This run uses the ASAP7 PDK with modified .lib files. The gates' delay, capacitance and power values were changed, so the results differ from those of the original ASAP7. The other PDK files (.lef, .gds, wire RC) are unchanged.

File: src/rtl/instruction_fetch_unit_if.sv
// Fetch-unit bus bundle: instruction memory request/response channel,
// core-side instruction handshake and the branch/jump redirect port.
interface instruction_fetch_unit_if #(
  parameter int XLEN = 32
);
  logic            o_Mem_Req_Valid;
  logic            i_Mem_Req_Ready;
  logic [XLEN-1:0] o_Mem_Req_Addr;
  logic            i_Mem_Resp_Valid;
  logic [XLEN-1:0] i_Mem_Resp_Data;
  logic            o_Instruction_Valid;
  logic            i_Instruction_Ready;
  logic [XLEN-1:0] o_Instruction;
  logic [XLEN-1:0] o_Instruction_Addr;
  logic            i_Redirect_Valid;
  logic [XLEN-1:0] i_Redirect_Addr;

  // Fetch unit side
  modport master (
    output o_Mem_Req_Valid, o_Mem_Req_Addr,
    output o_Instruction_Valid, o_Instruction, o_Instruction_Addr,
    input  i_Mem_Req_Ready, i_Mem_Resp_Valid, i_Mem_Resp_Data,
    input  i_Instruction_Ready, i_Redirect_Valid, i_Redirect_Addr
  );

  // Memory / core / branch-unit side
  modport slave (
    input  o_Mem_Req_Valid, o_Mem_Req_Addr,
    input  o_Instruction_Valid, o_Instruction, o_Instruction_Addr,
    output i_Mem_Req_Ready, i_Mem_Resp_Valid, i_Mem_Resp_Data,
    output i_Instruction_Ready, i_Redirect_Valid, i_Redirect_Addr
  );
endinterface

File: src/rtl/instruction_fetch_unit.sv
// Decoupled RV32 fetch stage.
//
//   state   | meaning
//   --------+-------------------------------------------------------------
//   S_IDLE  | just out of reset, no requests issued; leaves after one cycle
//   S_FETCH | normal operation, every response is live
//   S_DRAIN | stale responses from before a redirect are still in flight
//
// Requests are credit limited: in-flight requests plus buffered words never
// exceed FIFO_DEPTH, so every live response always finds a free slot.
// Responses return in order, so after a redirect the first r_Drop responses
// are exactly the stale ones and can be discarded by count alone.
module instruction_fetch_unit #(
  parameter int              XLEN         = 32,
  parameter int              FIFO_DEPTH   = 4,
  parameter logic [XLEN-1:0] RESET_VECTOR = '0
) (
  input logic                      i_Clock,
  input logic                      i_Reset_N,
  instruction_fetch_unit_if.master bus
);

  localparam int PW = (FIFO_DEPTH > 1) ? $clog2(FIFO_DEPTH) : 1;
  localparam int CW = PW + 1;
  localparam int SW = CW + 1;

  typedef enum logic [1:0] {
    S_IDLE  = 2'd0,
    S_FETCH = 2'd1,
    S_DRAIN = 2'd2
  } state_t;

  state_t          state, state_nxt;
  logic            req_valid, req_valid_nxt;
  logic [XLEN-1:0] fetch_pc;
  logic [XLEN-1:0] resp_pc;
  logic [CW-1:0]   outstanding, outstanding_nxt;
  logic [CW-1:0]   drop, drop_nxt;
  logic [CW-1:0]   count, count_nxt;
  logic [PW-1:0]   wr_ptr, rd_ptr;
  logic [XLEN-1:0] fifo_pc   [FIFO_DEPTH];
  logic [XLEN-1:0] fifo_word [FIFO_DEPTH];

  logic            req_fire, resp_fire, redirect, push, pop;
  logic [XLEN-1:0] target;
  logic [SW-1:0]   credit;

  // Next-state and handshake decode for the coming edge
  always_comb begin
    req_fire        = req_valid & bus.i_Mem_Req_Ready;
    resp_fire       = bus.i_Mem_Resp_Valid;
    redirect        = bus.i_Redirect_Valid;
    // A pop in the redirect cycle is moot: the whole buffer is flushed.
    pop             = (count != '0) & bus.i_Instruction_Ready & ~redirect;
    target          = bus.i_Redirect_Addr & ~XLEN'(3);
    outstanding_nxt = outstanding + CW'(req_fire) - CW'(resp_fire);
    push            = 1'b0;
    drop_nxt        = drop;
    if (redirect) begin
      // Everything still in flight after this edge, including a request
      // firing right now, belongs to the old path.
      drop_nxt = outstanding_nxt;
    end else if (resp_fire) begin
      if (drop != '0) drop_nxt = drop - CW'(1);
      else            push     = 1'b1;
    end
    count_nxt = redirect ? '0 : (count + CW'(push) - CW'(pop));

    state_nxt = S_FETCH;
    if (state != S_IDLE && drop_nxt != '0) state_nxt = S_DRAIN;

    credit        = SW'(outstanding_nxt) + SW'(count_nxt);
    req_valid_nxt = (state_nxt != S_IDLE) && (credit < SW'(FIFO_DEPTH));
  end

  // Controller FSM, counters, PCs and instruction buffer
  always_ff @(posedge i_Clock or negedge i_Reset_N) begin
    if (!i_Reset_N) begin
      state       <= S_IDLE;
      req_valid   <= 1'b0;
      fetch_pc    <= RESET_VECTOR & ~XLEN'(3);
      resp_pc     <= RESET_VECTOR & ~XLEN'(3);
      outstanding <= '0;
      drop        <= '0;
      count       <= '0;
      wr_ptr      <= '0;
      rd_ptr      <= '0;
      for (int i = 0; i < FIFO_DEPTH; i++) begin
        fifo_pc[i]   <= '0;
        fifo_word[i] <= '0;
      end
    end else begin
      state       <= state_nxt;
      req_valid   <= req_valid_nxt;
      outstanding <= outstanding_nxt;
      drop        <= drop_nxt;
      count       <= count_nxt;
      if (redirect) begin
        fetch_pc <= target;
        resp_pc  <= target;
        wr_ptr   <= '0;
        rd_ptr   <= '0;
      end else begin
        if (req_fire) fetch_pc <= fetch_pc + XLEN'(4);
        if (push) begin
          fifo_pc[wr_ptr]   <= resp_pc;
          fifo_word[wr_ptr] <= bus.i_Mem_Resp_Data;
          wr_ptr            <= wr_ptr + PW'(1);
          resp_pc           <= resp_pc + XLEN'(4);
        end
        if (pop) rd_ptr <= rd_ptr + PW'(1);
      end
    end
  end

  assign bus.o_Mem_Req_Valid     = req_valid;
  assign bus.o_Mem_Req_Addr      = fetch_pc;
  assign bus.o_Instruction_Valid = (count != '0);
  assign bus.o_Instruction       = fifo_word[rd_ptr];
  assign bus.o_Instruction_Addr  = fifo_pc[rd_ptr];

endmodule
File: src/flat_wrapper.sv
// flat-port wrapper written by rule: the top's interface ports become plain ports
module instruction_fetch_unit_flat 
#(
  parameter int              XLEN         = 32,
  parameter int              FIFO_DEPTH   = 4,
  parameter logic [XLEN-1:0] RESET_VECTOR = '0
)
  (i_Clock, i_Reset_N, bus_o_Mem_Req_Valid, bus_o_Mem_Req_Addr, bus_o_Instruction_Valid, bus_o_Instruction, bus_o_Instruction_Addr, bus_i_Mem_Req_Ready, bus_i_Mem_Resp_Valid, bus_i_Mem_Resp_Data, bus_i_Instruction_Ready, bus_i_Redirect_Valid, bus_i_Redirect_Addr);
  instruction_fetch_unit_if #(.XLEN(XLEN)) bus_i ();
  input logic i_Clock;
  input logic i_Reset_N;
  output wire logic [$bits(bus_i.o_Mem_Req_Valid)-1:0] bus_o_Mem_Req_Valid;
  output wire logic [$bits(bus_i.o_Mem_Req_Addr)-1:0] bus_o_Mem_Req_Addr;
  output wire logic [$bits(bus_i.o_Instruction_Valid)-1:0] bus_o_Instruction_Valid;
  output wire logic [$bits(bus_i.o_Instruction)-1:0] bus_o_Instruction;
  output wire logic [$bits(bus_i.o_Instruction_Addr)-1:0] bus_o_Instruction_Addr;
  input wire logic [$bits(bus_i.i_Mem_Req_Ready)-1:0] bus_i_Mem_Req_Ready;
  input wire logic [$bits(bus_i.i_Mem_Resp_Valid)-1:0] bus_i_Mem_Resp_Valid;
  input wire logic [$bits(bus_i.i_Mem_Resp_Data)-1:0] bus_i_Mem_Resp_Data;
  input wire logic [$bits(bus_i.i_Instruction_Ready)-1:0] bus_i_Instruction_Ready;
  input wire logic [$bits(bus_i.i_Redirect_Valid)-1:0] bus_i_Redirect_Valid;
  input wire logic [$bits(bus_i.i_Redirect_Addr)-1:0] bus_i_Redirect_Addr;
  assign bus_o_Mem_Req_Valid = bus_i.o_Mem_Req_Valid;
  assign bus_o_Mem_Req_Addr = bus_i.o_Mem_Req_Addr;
  assign bus_o_Instruction_Valid = bus_i.o_Instruction_Valid;
  assign bus_o_Instruction = bus_i.o_Instruction;
  assign bus_o_Instruction_Addr = bus_i.o_Instruction_Addr;
  assign bus_i.i_Mem_Req_Ready = bus_i_Mem_Req_Ready;
  assign bus_i.i_Mem_Resp_Valid = bus_i_Mem_Resp_Valid;
  assign bus_i.i_Mem_Resp_Data = bus_i_Mem_Resp_Data;
  assign bus_i.i_Instruction_Ready = bus_i_Instruction_Ready;
  assign bus_i.i_Redirect_Valid = bus_i_Redirect_Valid;
  assign bus_i.i_Redirect_Addr = bus_i_Redirect_Addr;
  instruction_fetch_unit #(.XLEN(XLEN), .FIFO_DEPTH(FIFO_DEPTH), .RESET_VECTOR(RESET_VECTOR)) u_core (.i_Clock(i_Clock), .i_Reset_N(i_Reset_N), .bus(bus_i));
endmodule
File: config.mk
export PLATFORM = asap7
export DESIGN_NAME = instruction_fetch_unit_flat
export DESIGN_NICKNAME = d
export VERILOG_FILES = /design/src/rtl/instruction_fetch_unit_if.sv /design/src/rtl/instruction_fetch_unit.sv /design/src/flat_wrapper.sv
export SDC_FILE = /design/constraint.sdc
export NUM_CORES = 1
export LEC_CHECK = 0
export BC_NLDM_LIB_FILES = /design/modified/asap7sc7p5t_AO_RVT_FF_nldm_211120.lib /design/modified/asap7sc7p5t_INVBUF_RVT_FF_nldm_220122.lib /design/modified/asap7sc7p5t_OA_RVT_FF_nldm_211120.lib /design/modified/asap7sc7p5t_SIMPLE_RVT_FF_nldm_211120.lib /design/modified/asap7sc7p5t_SEQ_RVT_FF_nldm_220123.lib
export BUFFER_PORTS_ARGS = -buffer_cell BUFx2_ASAP7_75t_R
export CELL_PAD_IN_SITES_DETAIL_PLACEMENT = 2
export CELL_PAD_IN_SITES_GLOBAL_PLACEMENT = 2
export CORE_ASPECT_RATIO = 0.75
export CORE_UTILIZATION = 44
export CORNER = BC
export CTS_CLUSTER_DIAMETER = 5
export DETAILED_ROUTE_END_ITERATION = 10
export GPL_ROUTABILITY_DRIVEN = 0
export PLACE_DENSITY = 0.86
export SLEW_MARGIN = 40
export SYNTH_ARGS = -nofsm -noshare
export SYNTH_HDL_FRONTEND = slang
export SYNTH_SLANG_ARGS = --single-unit
File: constraint.sdc
# times in ps, capacitances in fF
create_clock -name i_Clock -period 415 [get_ports i_Clock]
set_clock_uncertainty 10 [all_clocks]
set_input_delay 41.5 -clock i_Clock [delete_from_list [all_inputs] [get_ports i_Clock]]
set_output_delay 41.5 -clock i_Clock [all_outputs]
set_load 0.5 [all_outputs]
File: asap7_excerpts/config.mk
# From asap7/config.mk (excerpt)
# The design's config.mk overrides what is set with ?=.
export DONT_USE_CELLS          = *x1p*_ASAP7* *xp*_ASAP7*
export DONT_USE_CELLS          += SDF* ICG*
export PLACE_DENSITY ?= 0.60
export MIN_ROUTING_LAYER       ?= M2
export MIN_CLK_ROUTING_LAYER   ?= M4
export MAX_ROUTING_LAYER       ?= M7
File: asap7_excerpts/tech.lef
# From asap7/lef/asap7_tech_1x_201209.lef (excerpt)
LAYER M1
  TYPE ROUTING ;
  DIRECTION VERTICAL ;
  PITCH 0.036 ;
  WIDTH 0.018 ;
END M1
LAYER M2
  TYPE ROUTING ;
  DIRECTION HORIZONTAL ;
  WIDTH 0.018 ;
  PITCH 0.045 0.036 ;
END M2
LAYER M3
  TYPE ROUTING ;
  DIRECTION VERTICAL ;
  PITCH 0.036 ;
  WIDTH 0.018 ;
END M3
LAYER M4
  TYPE ROUTING ;
  DIRECTION HORIZONTAL ;
  PITCH 0.048 ;
  WIDTH 0.024 ;
END M4
LAYER M5
  TYPE ROUTING ;
  DIRECTION VERTICAL ;
  PITCH 0.048 ;
  WIDTH 0.024 ;
END M5
LAYER M6
  TYPE ROUTING ;
  DIRECTION HORIZONTAL ;
  PITCH 0.064 ;
  WIDTH 0.032 ;
END M6
LAYER M7
  TYPE ROUTING ;
  DIRECTION VERTICAL ;
  PITCH 0.064 ;
  WIDTH 0.032 ;
  TYPE ROUTING ;
  DIRECTION VERTICAL ;
END M7
# From asap7/lef/asap7sc7p5t_28_R_1x_220121a.lef (excerpt)
SITE asap7sc7p5t
  CLASS CORE ;
  SIZE 0.054 BY 0.270 ;
END asap7sc7p5t
File: asap7_excerpts/setRC.tcl
# From asap7/setRC.tcl (excerpt)
# Resistance in kohm and capacitance in fF, per um of wire. Final timing uses extracted values instead.
set_layer_rc -layer M2 -resistance 4.62311E-02 -capacitance 1.84542E-01
set_layer_rc -layer M3 -resistance 3.63251E-02 -capacitance 1.53955E-01
set_layer_rc -layer M4 -resistance 2.03083E-02 -capacitance 1.89434E-01
set_layer_rc -layer M5 -resistance 1.93005E-02 -capacitance 1.71593E-01
set_layer_rc -layer M6 -resistance 1.18619E-02 -capacitance 1.76146E-01
set_layer_rc -layer M7 -resistance 1.25311E-02 -capacitance 1.47030E-01
set_wire_rc -signal -resistance 3.23151E-02 -capacitance 1.73323E-01
set_wire_rc -clock -resistance 5.13971E-02 -capacitance 1.44549E-01
File: asap7_excerpts/modified/cells.lib
/* Modified .lib (not the original ASAP7 values) */
/* An excerpt, not the whole library; the values are the modified ones that the flow read. It holds,
   for a selection of cell families, the type with the most instances after synthesis of the first
   run. Some cells of the worst setup path after synthesis of the first run are included. Some of
   that path's arcs have their delay table, with only the index points near the path's slews and
   loads. Where several tables fit an arc's edges, the slowest sets its delay; tables that set no
   delay on this path are left out. The other tables are samples, cut to their first index points.
   Units and nominal conditions, the same in each file, are given once. Other cells, attributes and
   tables are omitted. */
/* /design/modified/asap7sc7p5t_AO_RVT_FF_nldm_211120.lib (modified) */
library (asap7sc7p5t_AO_RVT_FF_nldm_211120) {
  delay_model : table_lookup;
  capacitive_load_unit (1,ff);
  leakage_power_unit : "1pW";
  time_unit : "1ps";
  voltage_unit : "1V";
  input_threshold_pct_fall : 50;
  input_threshold_pct_rise : 50;
  nom_voltage : 0.77;
  output_threshold_pct_fall : 50;
  output_threshold_pct_rise : 50;
  slew_lower_threshold_pct_fall : 10;
  slew_lower_threshold_pct_rise : 10;
  slew_upper_threshold_pct_fall : 90;
  slew_upper_threshold_pct_rise : 90;
  lu_table_template (delay_template_7x7_x1) {
    variable_1 : input_net_transition;
    variable_2 : total_output_net_capacitance;
  }
  power_lut_template (power_template_7x7_x1) {
    variable_1 : input_transition_time;
    variable_2 : total_output_net_capacitance;
  }
  cell (AO21x1_ASAP7_75t_R) {
    area : 0.08748;
    leakage_power () {
      value : 56.5904;
    }
    pin (Y) {
      direction : output;
      function : "(A1 * A2) + (B)";
      timing () {
        related_pin : "A1";
        timing_sense : positive_unate;
        timing_type : combinational;
        cell_rise (delay_template_7x7_x1) {
          index_1 ("5, 10");
          index_2 ("0.72, 1.44");
          values ( \
            "7.75246, 9.18263", \
            "8.30447, 9.73696" \
          );
        }
      }
      internal_power () {
        related_pin : "B";
        when : "(!A1 * !A2)";
        rise_power (power_template_7x7_x1) {
          index_1 ("5, 10");
          index_2 ("0.72, 1.44, 2.88");
          values ( \
            "0.171897, 0.179984, 0.186997", \
            "0.163643, 0.170298, 0.177556" \
          );
        }
      }
    }
    pin (A1) {
      direction : input;
      capacitance : 0.545607;
    }
    pin (A2) {
      direction : input;
      capacitance : 0.558072;
    }
    pin (B) {
      direction : input;
      capacitance : 0.558327;
    }
  }
}
/* /design/modified/asap7sc7p5t_INVBUF_RVT_FF_nldm_220122.lib (modified) */
library (asap7sc7p5t_INVBUF_RVT_FF_nldm_211120) {
  lu_table_template (delay_template_7x7_x1) {
    variable_1 : input_net_transition;
    variable_2 : total_output_net_capacitance;
  }
  cell (BUFx2_ASAP7_75t_R) {
    area : 0.0729;
    leakage_power () {
      value : 40.0102;
    }
    pin (Y) {
      direction : output;
      function : "A";
      timing () {
        related_pin : "A";
        timing_sense : positive_unate;
        timing_type : combinational;
        cell_fall (delay_template_7x7_x1) {
          index_1 ("5, 10");
          index_2 ("2.88, 5.76, 11.52");
          values ( \
            "13.7328, 17.0905, 23.1994", \
            "15.1757, 18.5075, 24.6147" \
          );
        }
      }
    }
    pin (A) {
      direction : input;
      capacitance : 0.744384;
    }
  }
  cell (INVx1_ASAP7_75t_R) {
    area : 0.04374;
    leakage_power () {
      value : 15.6558;
    }
    pin (Y) {
      direction : output;
      function : "!A";
      timing () {
        related_pin : "A";
        timing_sense : negative_unate;
        timing_type : combinational;
        cell_rise (delay_template_7x7_x1) {
          index_1 ("10, 20, 40");
          index_2 ("1.44, 2.88, 5.76");
          values ( \
            "6.84248, 9.8188, 15.7465", \
            "9.01259, 12.538, 18.4688", \
            "12.0012, 16.7237, 23.8747" \
          );
        }
      }
    }
    pin (A) {
      direction : input;
      capacitance : 0.840971;
    }
  }
}
/* /design/modified/asap7sc7p5t_OA_RVT_FF_nldm_211120.lib (modified) */
library (asap7sc7p5t_OA_RVT_FF_nldm_211120) {
  lu_table_template (delay_template_7x7_x1) {
    variable_1 : input_net_transition;
    variable_2 : total_output_net_capacitance;
  }
  cell (OA21x2_ASAP7_75t_R) {
    area : 0.10206;
    leakage_power () {
      value : 60.3804;
    }
    pin (Y) {
      direction : output;
      function : "(A1 * B) + (A2 * B)";
    }
    pin (A1) {
      direction : input;
      capacitance : 0.599806;
    }
    pin (A2) {
      direction : input;
      capacitance : 0.629035;
    }
    pin (B) {
      direction : input;
      capacitance : 0.617231;
    }
  }
  cell (OAI21x1_ASAP7_75t_R) {
    area : 0.11664;
    pin (Y) {
      direction : output;
      function : "(!A1 * !A2) + (!B)";
      timing () {
        related_pin : "A1";
        timing_sense : negative_unate;
        timing_type : combinational;
        cell_fall (delay_template_7x7_x1) {
          index_1 ("5, 10, 20");
          index_2 ("0.72, 1.44, 2.88, 5.76");
          values ( \
            "6.50892, 8.24387, 11.5817, 18.121", \
            "7.35621, 9.26974, 12.6821, 19.2621", \
            "8.54809, 10.7228, 14.6118, 21.4195" \
          );
        }
      }
    }
    pin (A1) {
      direction : input;
      capacitance : 1.20203;
    }
    pin (A2) {
      direction : input;
      capacitance : 1.04655;
    }
    pin (B) {
      direction : input;
      capacitance : 1.33752;
    }
  }
}
/* /design/modified/asap7sc7p5t_SIMPLE_RVT_FF_nldm_211120.lib (modified) */
library (asap7sc7p5t_SIMPLE_RVT_FF_nldm_250407) {
  lu_table_template (delay_template_7x7) {
    variable_1 : input_net_transition;
    variable_2 : total_output_net_capacitance;
  }
  power_lut_template (power_template_7x7) {
    variable_1 : input_transition_time;
    variable_2 : total_output_net_capacitance;
  }
  cell (AND2x2_ASAP7_75t_R) {
    area : 0.08748;
    cell_leakage_power : 63.9726;
    leakage_power () {
      value : 63.9726;
    }
    pin (Y) {
      direction : output;
      function : "(A * B)";
    }
    pin (A) {
      direction : input;
      capacitance : 0.588148;
    }
    pin (B) {
      direction : input;
      capacitance : 0.600091;
    }
  }
  cell (AND3x1_ASAP7_75t_R) {
    area : 0.08748;
    pin (Y) {
      direction : output;
      function : "(A * B * C)";
      timing () {
        related_pin : "A";
        timing_sense : positive_unate;
        timing_type : combinational;
        cell_rise (delay_template_7x7) {
          index_1 ("10, 20, 40");
          index_2 ("1.44, 2.88, 5.76");
          values ( \
            "17.1176, 20.9386, 27.8242", \
            "19.3085, 23.1415, 30.0231", \
            "22.2663, 26.1981, 33.219" \
          );
        }
      }
    }
    pin (A) {
      direction : input;
      capacitance : 0.679455;
    }
    pin (B) {
      direction : input;
      capacitance : 0.636945;
    }
    pin (C) {
      direction : input;
      capacitance : 0.671234;
    }
  }
  cell (FAx1_ASAP7_75t_R) {
    area : 0.20412;
    cell_leakage_power : 91.6209;
    leakage_power () {
      value : 91.6209;
    }
    pin (CON) {
      direction : output;
      function : "(!A * !B) + (!A * !CI) + (!B * !CI)";
      timing () {
        related_pin : "CI";
        timing_sense : negative_unate;
        timing_type : combinational;
        when : "(!A * B)";
        cell_rise (delay_template_7x7) {
          index_1 ("10, 20");
          index_2 ("0.72, 1.44");
          values ( \
            "16.9862, 21.4405", \
            "20.4994, 24.9337" \
          );
        }
      }
    }
    pin (SN) {
      direction : output;
      function : "(A * B * !CI) + (A * !B * CI) + (!A * B * CI) + (!A * !B * !CI)";
    }
    pin (A) {
      direction : input;
      capacitance : 2.69713;
    }
    pin (B) {
      direction : input;
      capacitance : 2.95941;
    }
    pin (CI) {
      direction : input;
      capacitance : 2.1797;
    }
  }
  cell (NAND2x1_ASAP7_75t_R) {
    area : 0.08748;
    cell_leakage_power : 56.9578;
    leakage_power () {
      value : 56.9578;
    }
    pin (Y) {
      direction : output;
      function : "(!A) + (!B)";
      timing () {
        related_pin : "A";
        timing_sense : negative_unate;
        timing_type : combinational;
        cell_rise (delay_template_7x7) {
          index_1 ("5, 10");
          index_2 ("0.72, 1.44");
          values ( \
            "5.73866, 7.22033", \
            "6.95155, 8.44207" \
          );
        }
      }
      internal_power () {
        related_pin : "B";
        rise_power (power_template_7x7) {
          index_1 ("5, 10");
          index_2 ("0.72, 1.44, 2.88");
          values ( \
            "0.266762, 0.291657, 0.314435", \
            "0.243302, 0.264902, 0.290024" \
          );
        }
      }
    }
    pin (A) {
      direction : input;
      capacitance : 1.12214;
    }
    pin (B) {
      direction : input;
      capacitance : 1.12377;
    }
  }
  cell (NOR2x1_ASAP7_75t_R) {
    area : 0.08748;
    cell_leakage_power : 27.5237;
    leakage_power () {
      value : 27.5237;
    }
    pin (Y) {
      direction : output;
      function : "(!A * !B)";
      timing () {
        related_pin : "B";
        timing_sense : negative_unate;
        timing_type : combinational;
        cell_rise (delay_template_7x7) {
          index_1 ("5, 10, 20");
          index_2 ("0.72, 1.44, 2.88");
          values ( \
            "6.92873, 9.20504, 13.5953", \
            "8.52687, 10.9389, 15.365", \
            "10.5777, 13.8069, 18.9873" \
          );
        }
      }
    }
    pin (A) {
      direction : input;
      capacitance : 1.35091;
    }
    pin (B) {
      direction : input;
      capacitance : 1.3692;
    }
  }
  cell (OR4x1_ASAP7_75t_R) {
    area : 0.10206;
    cell_leakage_power : 44.3886;
    leakage_power () {
      value : 44.3886;
    }
    pin (Y) {
      direction : output;
      function : "(A) + (B) + (C) + (D)";
      timing () {
        related_pin : "A";
        timing_sense : positive_unate;
        timing_type : combinational;
        cell_rise (delay_template_7x7) {
          index_1 ("5, 10");
          index_2 ("0.72, 1.44, 2.88");
          values ( \
            "7.14906, 8.62515, 11.3934", \
            "8.17054, 9.6484, 12.4248" \
          );
        }
      }
    }
    pin (A) {
      direction : input;
      capacitance : 0.716054;
    }
    pin (B) {
      direction : input;
      capacitance : 0.668873;
    }
    pin (C) {
      direction : input;
      capacitance : 0.667444;
    }
    pin (D) {
      direction : input;
      capacitance : 0.687183;
    }
  }
  cell (TIEHIx1_ASAP7_75t_R) {
    area : 0.04374;
    cell_leakage_power : 0.717822;
    leakage_power () {
      value : 0.717822;
    }
    pin (H) {
      direction : output;
      function : "1";
    }
  }
  cell (XNOR2x2_ASAP7_75t_R) {
    area : 0.16038;
    cell_leakage_power : 74.0952;
    leakage_power () {
      value : 74.0952;
    }
    pin (Y) {
      direction : output;
      function : "(A * B) + (!A * !B)";
      timing () {
        related_pin : "B";
        timing_sense : negative_unate;
        timing_type : combinational;
        when : "!A";
        cell_fall (delay_template_7x7) {
          index_1 ("5, 10");
          index_2 ("1.44, 2.88");
          values ( \
            "24.8056, 27.4262", \
            "26.0177, 28.6332" \
          );
        }
      }
    }
    pin (A) {
      direction : input;
      capacitance : 1.2554;
    }
    pin (B) {
      direction : input;
      capacitance : 1.17663;
    }
  }
}
/* /design/modified/asap7sc7p5t_SEQ_RVT_FF_nldm_220123.lib (modified) */
library (asap7sc7p5t_SEQ_RVT_FF_nldm_220123) {
  lu_table_template (delay_template_7x7) {
    variable_1 : input_net_transition;
    variable_2 : total_output_net_capacitance;
  }
  power_lut_template (passive_power_template_7x1) {
    variable_1 : input_transition_time;
  }
  cell (DFFASRHQNx1_ASAP7_75t_R) {
    area : 0.37908;
    leakage_power () {
      value : 181.137;
    }
    pin (QN) {
      direction : output;
      function : "IQN";
      timing () {
        related_pin : "CLK";
        timing_sense : non_unate;
        timing_type : rising_edge;
        cell_rise (delay_template_7x7) {
          index_1 ("5, 10, 20");
          index_2 ("0.72, 1.44, 2.88");
          values ( \
            "36.9439, 40.4758, 46.3054", \
            "38.459, 42.001, 47.8334", \
            "41.1668, 44.7092, 50.5411" \
          );
        }
      }
    }
    pin (CLK) {
      direction : input;
      capacitance : 0.613845;
      internal_power () {
        when : "(!D * !RESETN * !SETN * !QN)";
        rise_power (passive_power_template_7x1) {
          index_1 ("5, 10, 20");
          values ( \
            "0.31443, 0.30988, 0.305474" \
          );
        }
      }
    }
    pin (D) {
      direction : input;
      capacitance : 0.760583;
    }
    pin (RESETN) {
      direction : input;
      capacitance : 0.979549;
    }
    pin (SETN) {
      direction : input;
      capacitance : 1.42064;
    }
    ff (IQN,IQNN) {
      clear : "!SETN";
      clocked_on : "CLK";
      next_state : "!D";
      preset : "!RESETN";
    }
  }
}
The following results are with the modified .lib, not the original.
Word level (Yosys, flattened, before mapping):

Cells that the tools add are included.

* input port bits: 70
* logic and storage cells: 75
* output and inout bits: 98
* register bits after elaboration: 336

* $add $sub $neg: 10
* reductions and logical operators: 12
* multiplexer cells: 26
* $lt $le $gt $ge: 4
* bitwise operators: 6

Operators with widths (number)
* $mux 32: 9
* $bwmux 128: 2
* $bmux 32 s2: 2
* $add 32x3->32 const B: 2
* $demux 32 s2: 1
* $mux 3: 4
* $mux 2: 5
* $reduce_bool 2->1: 5
* $reduce_bool 3->1: 3
* $add 3x1->3: 2
* $ge 3x3->1 const B: 2
* $not 2->3: 2
* $sub 3x1->3: 2
* $add 2x1->2 const B: 2
* $add 3x3->4: 1
* $lt 4x3->1 const B: 1
* $and 1x1->1: 3
* $logic_and 1x1->1: 3
* $lt 3x1->1 const B: 1
* $mux 1: 3
* $sub 3x1->3 const B: 1
* $reduce_and 2->1: 1
* $not 1->1: 1

Depth between registers and ports, before layout:

Gate-level depths: netlist of the first run.

* depth in word-level cells: 10
* depth in mapped cells: 12

Worst setup path before layout of the first run:

No wires, ideal clock.

* kind: in2reg
* from: input port bus_i_Redirect_Valid
* to: register u_core.req_valid, in the netlist u_core.bus.o_Mem_Req_Valid
* slack: 126.2 ps
* buffers on the path: 2
* arrival time: 264.0 ps
* stages: 12
* library setup time: 14.8 ps
* cell sequence: BUFx2 > INVx1 > BUFx2 > AND3x1 > AND2x2 > OAI21x1 > FAx1 > XOR2x2 > XNOR2x2 > AND2x2 > NOR2x1 > OA21x2

* cells in the longest elaborated chain, start to end: 7

RTL lines
* start: declaration: RTL line flat_wrapper.sv:21 `input wire logic [$bits(bus_i.i_Redirect_Valid)-1:0] bus_i_Redirect_Valid;`
* $mux 1 or $not 1->1 (tied branches)
* $add 3x1->3 or $and 1x1->1 (tied branches): RTL line instruction_fetch_unit.sv:67, instruction_fetch_unit.sv:54
* $sub 3x1->3: RTL line instruction_fetch_unit.sv:67 `count_nxt = redirect ? '0 : (count + CW'(push) - CW'(pop));`
* $mux 3 *: RTL line instruction_fetch_unit.sv:67
* named net u_core.count_nxt[2]: RTL line instruction_fetch_unit.sv:39 `logic [CW-1:0] count, count_nxt;`
* $add 3x3->4 *: RTL line instruction_fetch_unit.sv:72 `credit = SW'(outstanding_nxt) + SW'(count_nxt);`
* $lt 4x3->1 *: RTL line instruction_fetch_unit.sv:73 `req_valid_nxt = (state_nxt != S_IDLE) && (credit < SW'(FIFO_DEPTH));`
* $logic_and 1x1->1 *: RTL line instruction_fetch_unit.sv:73
* named net u_core.req_valid_nxt: RTL line instruction_fetch_unit.sv:34 `logic req_valid, req_valid_nxt;`
* end signal: assignment: RTL line instruction_fetch_unit.sv:94 `req_valid <= req_valid_nxt;`
* end: declaration: RTL line instruction_fetch_unit.sv:34

Mark *: on every way through the listed nets, which the timed path passes. The rest lies on a longest branch.
A chain may end at the register's enable or synchronous reset.

Worst setup path after layout of the first run:

* from: register u_core.rd_ptr[0]
* to: output port bus_o_Instruction_Addr[13]

* cells in the longest elaborated chain, start to end: 4

RTL lines
* start: declaration: RTL line instruction_fetch_unit.sv:40 `logic [PW-1:0] wr_ptr, rd_ptr;`
* start signal: assignment: RTL line instruction_fetch_unit.sv:111 `if (pop) rd_ptr <= rd_ptr + PW'(1);`
* $not 2->3 (not written as such): RTL line instruction_fetch_unit.sv:120 `assign bus.o_Instruction_Addr = fifo_pc[rd_ptr];`
* $bmux 32 s2: RTL line instruction_fetch_unit.sv:120
* $mux 32 (not written as such) (2 in a row): RTL line instruction_fetch_unit.sv:120
* end: declaration: RTL line flat_wrapper.sv:16 `output wire logic [$bits(bus_i.o_Instruction_Addr)-1:0] bus_o_Instruction_Addr;`

No other way between the ends. The select of a mux whose other input is x is not followed.

The excerpt's cells in the synthesized netlist of the first run:

Instances and area
* DFFASRHQNx1: number 322, area 122.064 um2
* AO21x1: number 286, area 25.019 um2
* INVx1: number 177, area 7.742 um2
* NAND2x1: number 160, area 13.997 um2
* NOR2x1: number 140, area 12.247 um2
* BUFx2: number 115, area 8.384 um2
* AND2x2: number 90, area 7.873 um2
* OA21x2: number 85, area 8.675 um2
* AND3x1: number 67, area 5.861 um2
* OR4x1: number 34, area 3.470 um2
* XNOR2x2: number 28, area 4.491 um2
* OAI21x1: number 25, area 2.916 um2
* FAx1: number 2, area 0.408 um2
* TIEHIx1: number 1, area 0.044 um2
* types not in the excerpt (23): number 233, area 27.235 um2
* total: number 1765, area 250.426 um2

Slew, load and delay along the worst setup path after synthesis of the first run:

No wires, ideal clock.

* kind: in2reg
* input arrival: 41.5 ps

Arc by arc
* BUFx2: arc A to Y, edges fall to fall, input slew 0.0 ps, load 9.20 fF, arc delay 19.3 ps, output arrival 60.8 ps
* INVx1: arc A to Y, edges fall to rise, input slew 22.5 ps, load 3.13 fF, arc delay 13.6 ps, output arrival 74.4 ps
* BUFx2: arc A to Y, edges rise to rise, input slew 18.2 ps, load 6.50 fF, arc delay 21.1 ps, output arrival 95.5 ps
* AND3x1: arc A to Y, edges rise to rise, input slew 19.6 ps, load 1.97 fF, arc delay 20.6 ps, output arrival 116.2 ps
* AND2x2: arc B to Y, edges rise to rise, input slew 14.1 ps, load 4.16 fF, arc delay 18.5 ps, output arrival 134.7 ps
* OAI21x1: arc A1 to Y, edges rise to fall, input slew 14.5 ps, load 2.18 fF, arc delay 11.8 ps, output arrival 146.5 ps
* FAx1: arc CI to CON, edges fall to rise, input slew 17.4 ps, load 1.25 fF, arc delay 22.9 ps, output arrival 169.3 ps
* XOR2x2: arc B to Y, edges rise to rise, input slew 35.9 ps, load 1.18 fF, arc delay 31.7 ps, output arrival 201.0 ps
* XNOR2x2: arc B to Y, edges rise to fall, input slew 8.8 ps, load 0.60 fF, arc delay 24.2 ps, output arrival 225.2 ps
* AND2x2: arc B to Y, edges fall to fall, input slew 7.0 ps, load 2.12 fF, arc delay 13.5 ps, output arrival 238.7 ps
* NOR2x1: arc B to Y, edges fall to rise, input slew 7.8 ps, load 0.62 fF, arc delay 7.5 ps, output arrival 246.2 ps
* OA21x2: arc B to Y, edges rise to rise, input slew 9.3 ps, load 0.76 fF, arc delay 17.9 ps, output arrival 264.0 ps

* arrival time: 264.0 ps
* data required time: 390.2 ps
* slack: 126.2 ps

The following results are with the modified .lib, not the original.
==> results.sh, run 1 <==
export IMPL_slew_headroom_pct=24.80
export IMPL_root_buffer="BUFx8"
export IMPL_mostFrequentLayoutCell="BUFx2"
export IMPL_multi_input_area_sq_um=110.4
export IMPL_cts_clk_slew_worst_paths_ps=10
export IMPL_cellPowerDensity_nw_per_um2=18870
export IMPL_tns_ps=0
export IMPL_yosys_warnings=1
export IMPL_final_cell_mix="BUFx2, DFFASRHQNx1, TIEHIx1"
export IMPL_min_period_ps=376.4
export IMPL_worst_path_max_fanout=72
export IMPL_comb_power_share_pct=34.9
export IMPL_diodes=0
export IMPL_dr_pass1_iters=5
export IMPL_pre_cts_ws_ps=112.2
export IMPL_cpPeakStageDelay_ps=68
export IMPL_port_buffers=161
export IMPL_yosys_register_bits=322
export IMPL_top_usage_layer="M3"
export IMPL_r2r_start="u_core.drop[1]"
export IMPL_via_per_inst=7.635
export IMPL_seq_area_sq_um=122.1
export IMPL_htreeDepth=2
export IMPL_syn_area_sq_um=250.4
export IMPL_m4_usage_pct=2.756
export IMPL_syn_area_per_cell_sq_um=0.1419
export IMPL_ff2ff_setup_slack_ps=62
export IMPL_critPathSlowestCell="DFFASRHQNx1"
export IMPL_cp_arrival_ps=325
export IMPL_rsz0062_at_grt="no"
export IMPL_pwr_share_clk_pct=38.3
export IMPL_yosysSeqAreaShare_pct=48.74
export IMPL_io_pins=168
export IMPL_die_width_microns=29.55
export IMPL_syn_inst=1765
export IMPL_internal_power_mw=4.008
export IMPL_insertion_delay_ps=74
export IMPL_cts_tree="built"
export IMPL_p_seq_share_pct=26.8
export IMPL_required_ps=364
export IMPL_worst_pin_slew_ps=240.7
export IMPL_critPathKind="reg2out"
export IMPL_ys_types=37
export IMPL_ir_worst_vdd_uv=8964
export IMPL_grt_overflow=0
export IMPL_fmax_mhz=2657
export IMPL_syn_to_final_growth_pct=25.91
export IMPL_worstPathCellList="BUFx6f > OA211x2 > AO21x1 > BUFx2"
export IMPL_core_rowCount=76
export IMPL_fin_ws_ps=38.63
export IMPL_final_hold_violation_count=0
export IMPL_setup_viol=0
export IMPL_wl_per_cell_microns=3.036
export IMPL_outcome="finished, final reports clean"
export IMPL_drv_cap=0
export IMPL_crit_family="compound AO/OA/AOI/OAI gates"
export IMPL_drt_iter0_drc=463
export IMPL_vias=20570
export IMPL_dp_hpwl_microns=4032
export IMPL_period_share_pct=90.69
export IMPL_cp_start_kind="flip-flop"
export IMPL_drive_gt1_share_pct=33.92
export IMPL_reg2reg_to="u_core.fifo_word[42]"
export IMPL_grt_usage_pct=14.56
export IMPL_hold_path_class="in2async"
export IMPL_nets=2538
export IMPL_p_sw_share_pct=32.62
export IMPL_use_m2_pct=31.58
export IMPL_initial_core_util_pct=44.40
export IMPL_die_h_microns=22.66
export IMPL_drc=0
export IMPL_coreArea_sq_um=564.0
export IMPL_p_total_mw=5.949
export IMPL_switching_power_mw=1.940
export IMPL_p_leak_nw=114.9
export IMPL_drv_slew=0
export IMPL_cts_sinks=322
export IMPL_synth_async_sr_flop_share_pct=100.0
export IMPL_cts_path_max_buffers=3
export IMPL_cts_buffers_inserted=46
export IMPL_die_area_sq_um=669.5
export IMPL_antenna_left=0
export IMPL_cp_end_kind="primary output"
export IMPL_path_buf_inv=2
export IMPL_grt_pass1_wl_microns=12140
export IMPL_wl_microns=8178
export IMPL_m3_usage_pct=32.72
export IMPL_grt_max_degree=84
export IMPL_grt_pass1_vias=20310
export IMPL_fill_cells=3810
export IMPL_ys_flop_type="DFFASRHQNx1"
export IMPL_reg2reg_depth=8
==> logic make-up after synthesis <==
| kind of cell | share of synthesized area (%) |
|---|---|
| AND/OR/NAND/NOR | 20.23 |
| AO/OA/AOI/OAI | 20.98 |
| flip-flops | 48.74 |
| buffers and inverters | 7.150 |
| XOR/XNOR | 2.707 |
| adder cells (fa/ha/maj) | 0.1630 |
| other | 0.03493 |
==> worst max-delay path by stage <==
stage                                    start                         end  slack [ps]  depth (start not counted)
after floorplan           bus_i_Redirect_Valid  u_core.bus.o_Mem_Req_Valid         126                         12
final                         u_core.rd_ptr[0]  bus_o_Instruction_Addr[13]          39                          4
after detailed placement  bus_i_Redirect_Valid  u_core.bus.o_Mem_Req_Valid         112                         11
after CTS                     u_core.rd_ptr[0]       bus_o_Instruction[22]          91                          4
after global routing          u_core.rd_ptr[0]   bus_o_Instruction_Addr[9]          63                          4
after global placement    bus_i_Redirect_Valid  u_core.bus.o_Mem_Req_Valid         116                         11
==> synthesized netlist by cell type, drive strengths merged (2+ instances only) <==
master	n	share of area, %
OR3	31	1.1
AO21	287	10
OR4	34	1.4
OA211	67	3.1
NAND2	161	5.6
AND3	67	2.3
INV	177	3.1
DFFASRHQN	322	49
OR5	17	0.79
AO31	2	0.19
AND5	2	0.093
NOR3	3	0.19
NOR2	140	4.9
OAI21	25	1.2
OA21	85	3.5
BUF	131	4.1
AOI21	48	2.2
XOR2	11	0.70
AO22	3	0.16
AND2	90	3.1
XNOR2	31	2.0
NAND3	2	0.13
AO32	2	0.093
OA31	2	0.17
AO221	5	0.29
OR2	14	0.49
FA	2	0.16
==> registers in the layout, indices dropped and copies added, names as in the netlist <==
name and cells:
u_core.bus.o_Mem_Req_Addr 30, u_core.drop 3, u_core.outstanding 3, u_core.fifo_word 128, u_core.rd_ptr 2, u_core.count 3, u_core.bus.o_Mem_Req_Valid 1, u_core.wr_ptr 2
u_core.fifo_pc 120, u_core.resp_pc 30
==> worst reg2reg max path: stages, from the launching register on <==
cell and delay [ps]:
DFFASRHQNx1 61, AND4x1 48, AND3x1 29, BUFx6f 21, AND2x2 57, BUFx6f 18, NOR2x1 72, AO21x1 13
BUFx2 12
==> final cells by class <==
type                       count  area share [%]
inverter                     177           2.455
tap                          191           1.766
clock buffer                  53           4.827
sequential                   322           38.71
timing repair buffer         460           11.26
multi-input combinational   1133           35.01
tie                          326           4.522
clock inverter                32           1.443
==> power by group through the flow <==
stage | sequential (mW) | clock [mW] | combinational (mW)
global placement | 1.59 | 0 | 1.87
detailed placement | 1.59 | 0 | 1.90
floorplan | 1.55 | 0 | 1.44
CTS | 1.58 | 2.27 | 2.01
global route | 1.60 | 2.33 | 2.15
finish | 1.59 | 2.28 | 2.07
==> layer usage <==
metal / part of all wire, % / wire [microns] / vias to the layer above
M7: 0 / 0 / -
M6: 0 / 0 / 0
M5: 3.7 / 299 / 0
M4: 9.5 / 779 / 280
M3: 53 / 4357 / 1496
M2: 34 / 2741 / 11860
M1: - / - / 6935
==> what timing repair did <==
| action | in CTS | in global routing |
|---|---|---|
| hold buffers | 270 | 1 |
| endpoints found under the hold margin | 272 | 1 |
| setup buffers | 0 | 0 |
==> stage by stage <==
stage	utilization [%]	std cells	area [sq um]	hold WS [ps]
finish	55.91	2694	315.3	2.162
global route	55.91	2694	315.3	0.5386
CTS	55.76	2690	314.5	0.1311
detailed placement	48.75	2335	275.0	25.93
global placement	48.75	2335	275.0	25.55
floorplan	-	2089	264.6	14.60
Note: power is estimated with default switching activity, not from simulation.
==> run 2: changes to the inputs <==
PLACE_DENSITY = 0.92   (was 0.86)
The following results are with the modified .lib, not the original.
==> run 2 against run 1 <==
  * Worst hold slack improved by 1.5 ps
  * Cell count fell by 1.1%
  * Fmax rose by 1.6%
  * First-iteration DRC count rose by 29%
  * Register-to-register slack improved by 26 ps
  * Via count rose by 1.3%
  * Sequential cell count did not move
  * Critical path type unchanged
==> results.sh, run 2 (synthesis results as in run 1) <==
export IMPL_outcome="finished, final reports clean"
export IMPL_vias=20830
export IMPL_drv_slew=0
export IMPL_htreeDepth=2
export IMPL_cpPeakStageDelay_ps=64
export IMPL_cts_resized=0
export IMPL_cts_sinks=322
export IMPL_insertion_delay_ps=73
export IMPL_cellPowerDensity_nw_per_um2=19110
export IMPL_die_area_sq_um=669.5
export IMPL_multi_input_area_sq_um=110.4
export IMPL_die_width_microns=29.55
export IMPL_final_cell_mix="BUFx2, DFFASRHQNx1, TIEHIx1"
export IMPL_crit_family="compound AO/OA/AOI/OAI gates"
export IMPL_wl_microns=8663
export IMPL_via_per_inst=7.818
export IMPL_top_regs="u_core.fifo_word x128, u_core.fifo_pc x120"
export IMPL_nets=2511
export IMPL_worst_pin_slew_ps=241.4
export IMPL_hold_path_class="in2reg"
export IMPL_critPathSlowestCell="DFFASRHQNx1"
export IMPL_cp_arrival_ps=319
export IMPL_cts_tree="built"
export IMPL_tns_ps=0
export IMPL_largest_register="u_core.fifo_word"
export IMPL_drt_iter0_drc=597
export IMPL_grt_overflow=0
export IMPL_cp_end_kind="primary output"
export IMPL_drv_cap=0
export IMPL_ir_worst_vdd_uv=10160
export IMPL_grt_pass1_vias=20270
export IMPL_grt_pass1_wl_microns=12730
export IMPL_path_buf_inv=2
export IMPL_rsz0062_at_grt="no"
export IMPL_core_rowCount=76
export IMPL_worstPathCellList="BUFx6f > OA211x2 > AO21x1 > BUFx2"
export IMPL_syn_to_final_growth_pct=24.78
export IMPL_pre_cts_ws_ps=99.65
export IMPL_largest_reg_flops=128
export IMPL_drc=0
export IMPL_fin_ws_ps=44.58
export IMPL_setup_viol=0
export IMPL_final_cells=2665
export IMPL_seq_area_sq_um=122.1
export IMPL_dp_hpwl_microns=4129
export IMPL_p_leak_nw=113.9
export IMPL_dr_pass1_iters=4
export IMPL_route_m4_wl_microns=814
export IMPL_route_m3_wl_microns=4761
export IMPL_io_pins=168
export IMPL_antenna_left=0
export IMPL_coreArea_sq_um=564.0
export IMPL_grt_usage_pct=15.49
export IMPL_dpl_cell_count=2337
export IMPL_fmax_mhz=2700
export IMPL_mostFrequentLayoutCell="BUFx2"
export IMPL_root_buffer="BUFx8"
export IMPL_drive_gt1_share_pct=33.14
export IMPL_wl_per_cell_microns=3.251
export IMPL_required_ps=364
export IMPL_fill_cells=3767
export IMPL_grt_max_degree=73
export IMPL_cts_clk_slew_worst_paths_ps=12
export IMPL_die_h_microns=22.66
export IMPL_cts_buffers_inserted=44
export IMPL_initial_core_util_pct=44.40
export IMPL_drt_m2_wl_microns=2810
export IMPL_critPathKind="reg2out"
export IMPL_period_share_pct=89.26
export IMPL_min_period_ps=370.4
export IMPL_port_buffers=161
export IMPL_worst_path_max_fanout=72
export IMPL_final_hold_violation_count=0
export IMPL_diodes=0
export IMPL_finish_utilization_pct=55.41
export IMPL_slew_headroom_pct=24.57
export IMPL_cp_start_kind="flip-flop"
export IMPL_cts_path_max_buffers=3
==> run 2: power breakdown <==
part	internal [mW]	switching [mW]
registers	1.33	0.265
logic	1.19	0.887
clock network	1.50	0.787
total	4.03	1.94
==> run 2: cell type report <==
cell class / count / area share, %
clock buffer: 60 / 5.137
tie: 326 / 4.563
sequential: 322 / 39.06
multi-input combinational: 1133 / 35.33
inverter: 177 / 2.477
timing repair buffer: 435 / 10.51
clock inverter: 21 / 1.138
tap: 191 / 1.782
==> run 2: tightest hold or removal path, cell delays in order <==
cell,delay (ps)
BUFx2,9
BUFx2,11
BUFx2,11
BUFx2,14
AO21x1,11
==> run 2: through the flow <==
stage / instance area, sq um / total power [mW] / hold WS [ps]
global route: 312.5 / 6.098 / 0.4684
CTS: 312.1 / 5.853 / 0.08360
detailed placement: 274.7 / 3.497 / 26.01
global placement: 274.7 / 3.456 / 25.77
finish: 312.5 / 5.971 / 3.616
floorplan: 264.6 / 2.994 / 14.60
==> run 2: routing by layer <==
metal	global-route usage (%)	share of wire [%]	vias up
M5	3.390	3.2	0
M3	35.93	55	1621
M4	2.941	9.4	266
M6	0	0	0
M1	-	-	6878
M2	32.63	32	12070
M7	0	0	-
==> run 2: worst paths after layout <==
kind,from,to,slack (ps),depth (start not counted)
max,u_core.rd_ptr[0],bus_o_Instruction_Addr[6],45,4
min reg2reg,u_core.fifo_pc[35],u_core.fifo_pc[35],26,1
max reg2reg,u_core.drop[1],u_core.fifo_pc[104],88,6
max in group asynchronous,i_Reset_N,u_core.bus.o_Mem_Req_Addr[29],246,6
min in group asynchronous,i_Reset_N,u_core.fifo_word[113],17,5
min,bus_i_Mem_Resp_Data[21],u_core.fifo_word[85],4,5
==> run 2: timing repair <==
action | CTS | global route
hold buffers | 244 | 1
endpoints found under the hold margin | 274 | 1
setup buffers | 0 | 0
==> run 3: changes to the inputs <==
CORE_MARGIN = 2   (was unset)
CORE_UTILIZATION = 36   (was 44)
PLACE_DENSITY = 0.79   (was 0.92)
The following results are with the modified .lib, not the original.
==> run 3 against run 2 <==
  * Largest cell class unchanged
  * Die area rose by 38%
  * First-iteration DRC count fell by 5.5%
  * Non-clock buffer count rose by 18
  * Utilization fell by 9.5 points
  * Sequential cell count did not move
  * Via count fell by 6.0%
==> results.sh, run 3 (synthesis results as in run 1) <==
export IMPL_initial_core_util_pct=36.32
export IMPL_tns_ps=0
export IMPL_fin_ws_ps=58.54
export IMPL_final_cell_mix="BUFx2, DFFASRHQNx1, TIEHIx1"
export IMPL_cts_sinks=322
export IMPL_dp_hpwl_microns=4237
export IMPL_grt_usage_pct=9.462
export IMPL_drc=0
export IMPL_diodes=0
export IMPL_die_area_sq_um=924.8
export IMPL_hold_path_class="in2async"
export IMPL_drv_slew=0
export IMPL_core_rowCount=84
export IMPL_path_buf_inv=3
export IMPL_mostFrequentLayoutCell="BUFx2"
export IMPL_grt_pass1_wl_microns=11280
export IMPL_cts_resized=0
export IMPL_grt_max_degree=83
export IMPL_grt_pass1_vias=19300
export IMPL_via_per_inst=7.217
export IMPL_htreeDepth=2
export IMPL_drt_iter0_drc=564
export IMPL_vias=19590
export IMPL_cts_tree="built"
export IMPL_multi_input_area_sq_um=110.4
export IMPL_worstPathCellList="BUFx6f > BUFx6f > OA211x2 > AO21x1 > BUFx2"
export IMPL_antenna_left=0
export IMPL_wl_per_cell_microns=2.744
export IMPL_cts_buffers_inserted=50
export IMPL_coreArea_sq_um=689.5
export IMPL_final_hold_violation_count=0
export IMPL_outcome="finished, final reports clean"
export IMPL_r2r_start="u_core.drop[1]"
export IMPL_die_h_microns=26.84
export IMPL_dr_pass1_iters=4
export IMPL_worst_pin_slew_ps=238.7
export IMPL_cts_clk_slew_worst_paths_ps=9
export IMPL_top_regs="u_core.fifo_word x128, u_core.fifo_pc x120"
export IMPL_reg2reg_depth=6
export IMPL_cpPeakStageDelay_ps=51
export IMPL_p_leak_nw=115.7
export IMPL_cellPowerDensity_nw_per_um2=19460
export IMPL_die_width_microns=34.45
export IMPL_cp_arrival_ps=305
export IMPL_critPathSlowestCell="OA211x2"
export IMPL_worst_path_max_fanout=60
export IMPL_insertion_delay_ps=73
export IMPL_io_pins=168
export IMPL_reg2reg_to="u_core.fifo_word[124]"
export IMPL_cp_start_kind="flip-flop"
export IMPL_wl_microns=7448
export IMPL_ir_worst_vdd_uv=8711
export IMPL_holdBufCountCts=262
export IMPL_cp_end_kind="primary output"
export IMPL_route_m4_wl_microns=578
export IMPL_slew_headroom_pct=25.42
export IMPL_min_period_ps=356.5
export IMPL_ff2ff_setup_slack_ps=102
export IMPL_critPathKind="reg2out"
export IMPL_nets=2535
export IMPL_syn_to_final_growth_pct=26.46
export IMPL_drt_m2_wl_microns=2754
export IMPL_postCtsSetupRepairBufs=0
export IMPL_grt_overflow=0
export IMPL_route_m3_wl_microns=3893
export IMPL_rsz0062_at_grt="no"
export IMPL_fmax_mhz=2805
export IMPL_seq_area_sq_um=122.1
export IMPL_required_ps=364
export IMPL_drv_cap=0
export IMPL_largest_register="u_core.fifo_word"
export IMPL_root_buffer="BUFx8"
export IMPL_cts_path_max_buffers=3
export IMPL_cpMostUsedCell="BUFx6f"
export IMPL_setup_viol=0
export IMPL_period_share_pct=85.89
export IMPL_drive_gt1_share_pct=33.92
export IMPL_crit_family="buffers and inverters"
export IMPL_port_buffers=161
export IMPL_fill_cells=4376
export IMPL_largest_reg_flops=128
export IMPL_pre_cts_ws_ps=117.8
==> run 3: cell count changes in the layout (fill, tap and decap cells not counted), sizes merged <==
cell | previous run | this run
INV | 191 | 199
BUF | 495 | 520
CKINVDC | 7 | 3
==> run 3: through the flow <==
step	std cells	cell area, sq um	power, mW	hold slack, ps	util (%)
final	2714	316.7	6.162	1.171	45.93
after global routing	2714	316.7	6.335	1.096	45.93
after CTS	2709	315.9	6.162	0.1224	45.82
after detailed placement	2355	275.3	3.520	26.00	39.92
after global placement	2355	275.3	3.488	25.51	39.92
after floorplan	2089	264.6	2.994	14.60	-
==> run 3: cell type report <==
type | count | share of cell area (%)
Clock buffer | 67 | 5.898
Clock inverter | 25 | 0.9070
Inverter | 177 | 2.445
Multi-Input combinational cell | 1133 | 34.86
Sequential cell | 322 | 38.55
Tap cell | 211 | 1.943
Tie cell | 326 | 4.503
Timing Repair Buffer | 453 | 10.90
==> run 3: per-layer routing <==
metal | track usage [%] | vias up | part of all wire, %
M7 | 0 | - | 0
M6 | 0 | 0 | 0
M5 | 2.017 | 0 | 3.0
M4 | 2.005 | 231 | 7.8
M3 | 20.65 | 1055 | 52
M2 | 20.99 | 11370 | 37
M1 | - | 6932 | -
==> run 3: worst max-delay path by stage <==
stage               cells after the start                 start  slack, ps                          to
global route                            5      u_core.rd_ptr[0]         58       bus_o_Instruction[28]
detailed placement                      9        u_core.drop[1]        118  u_core.bus.o_Mem_Req_Valid
finish                                  5      u_core.rd_ptr[0]         59       bus_o_Instruction[28]
floorplan                              12  bus_i_Redirect_Valid        126  u_core.bus.o_Mem_Req_Valid
CTS                                     5      u_core.rd_ptr[1]         64  bus_o_Instruction_Addr[23]
global placement                        9        u_core.drop[1]        119  u_core.bus.o_Mem_Req_Valid
==> run 3: where the power goes <==
group / switching, mW / internal, mW
combinational: 0.849 / 1.19
sequential: 0.242 / 1.34
clock: 0.793 / 1.75
==> run 3: tightest hold or removal path: cells and delay by family <==
family,cells,cell delay (ps)
buffers and inverters,4,56
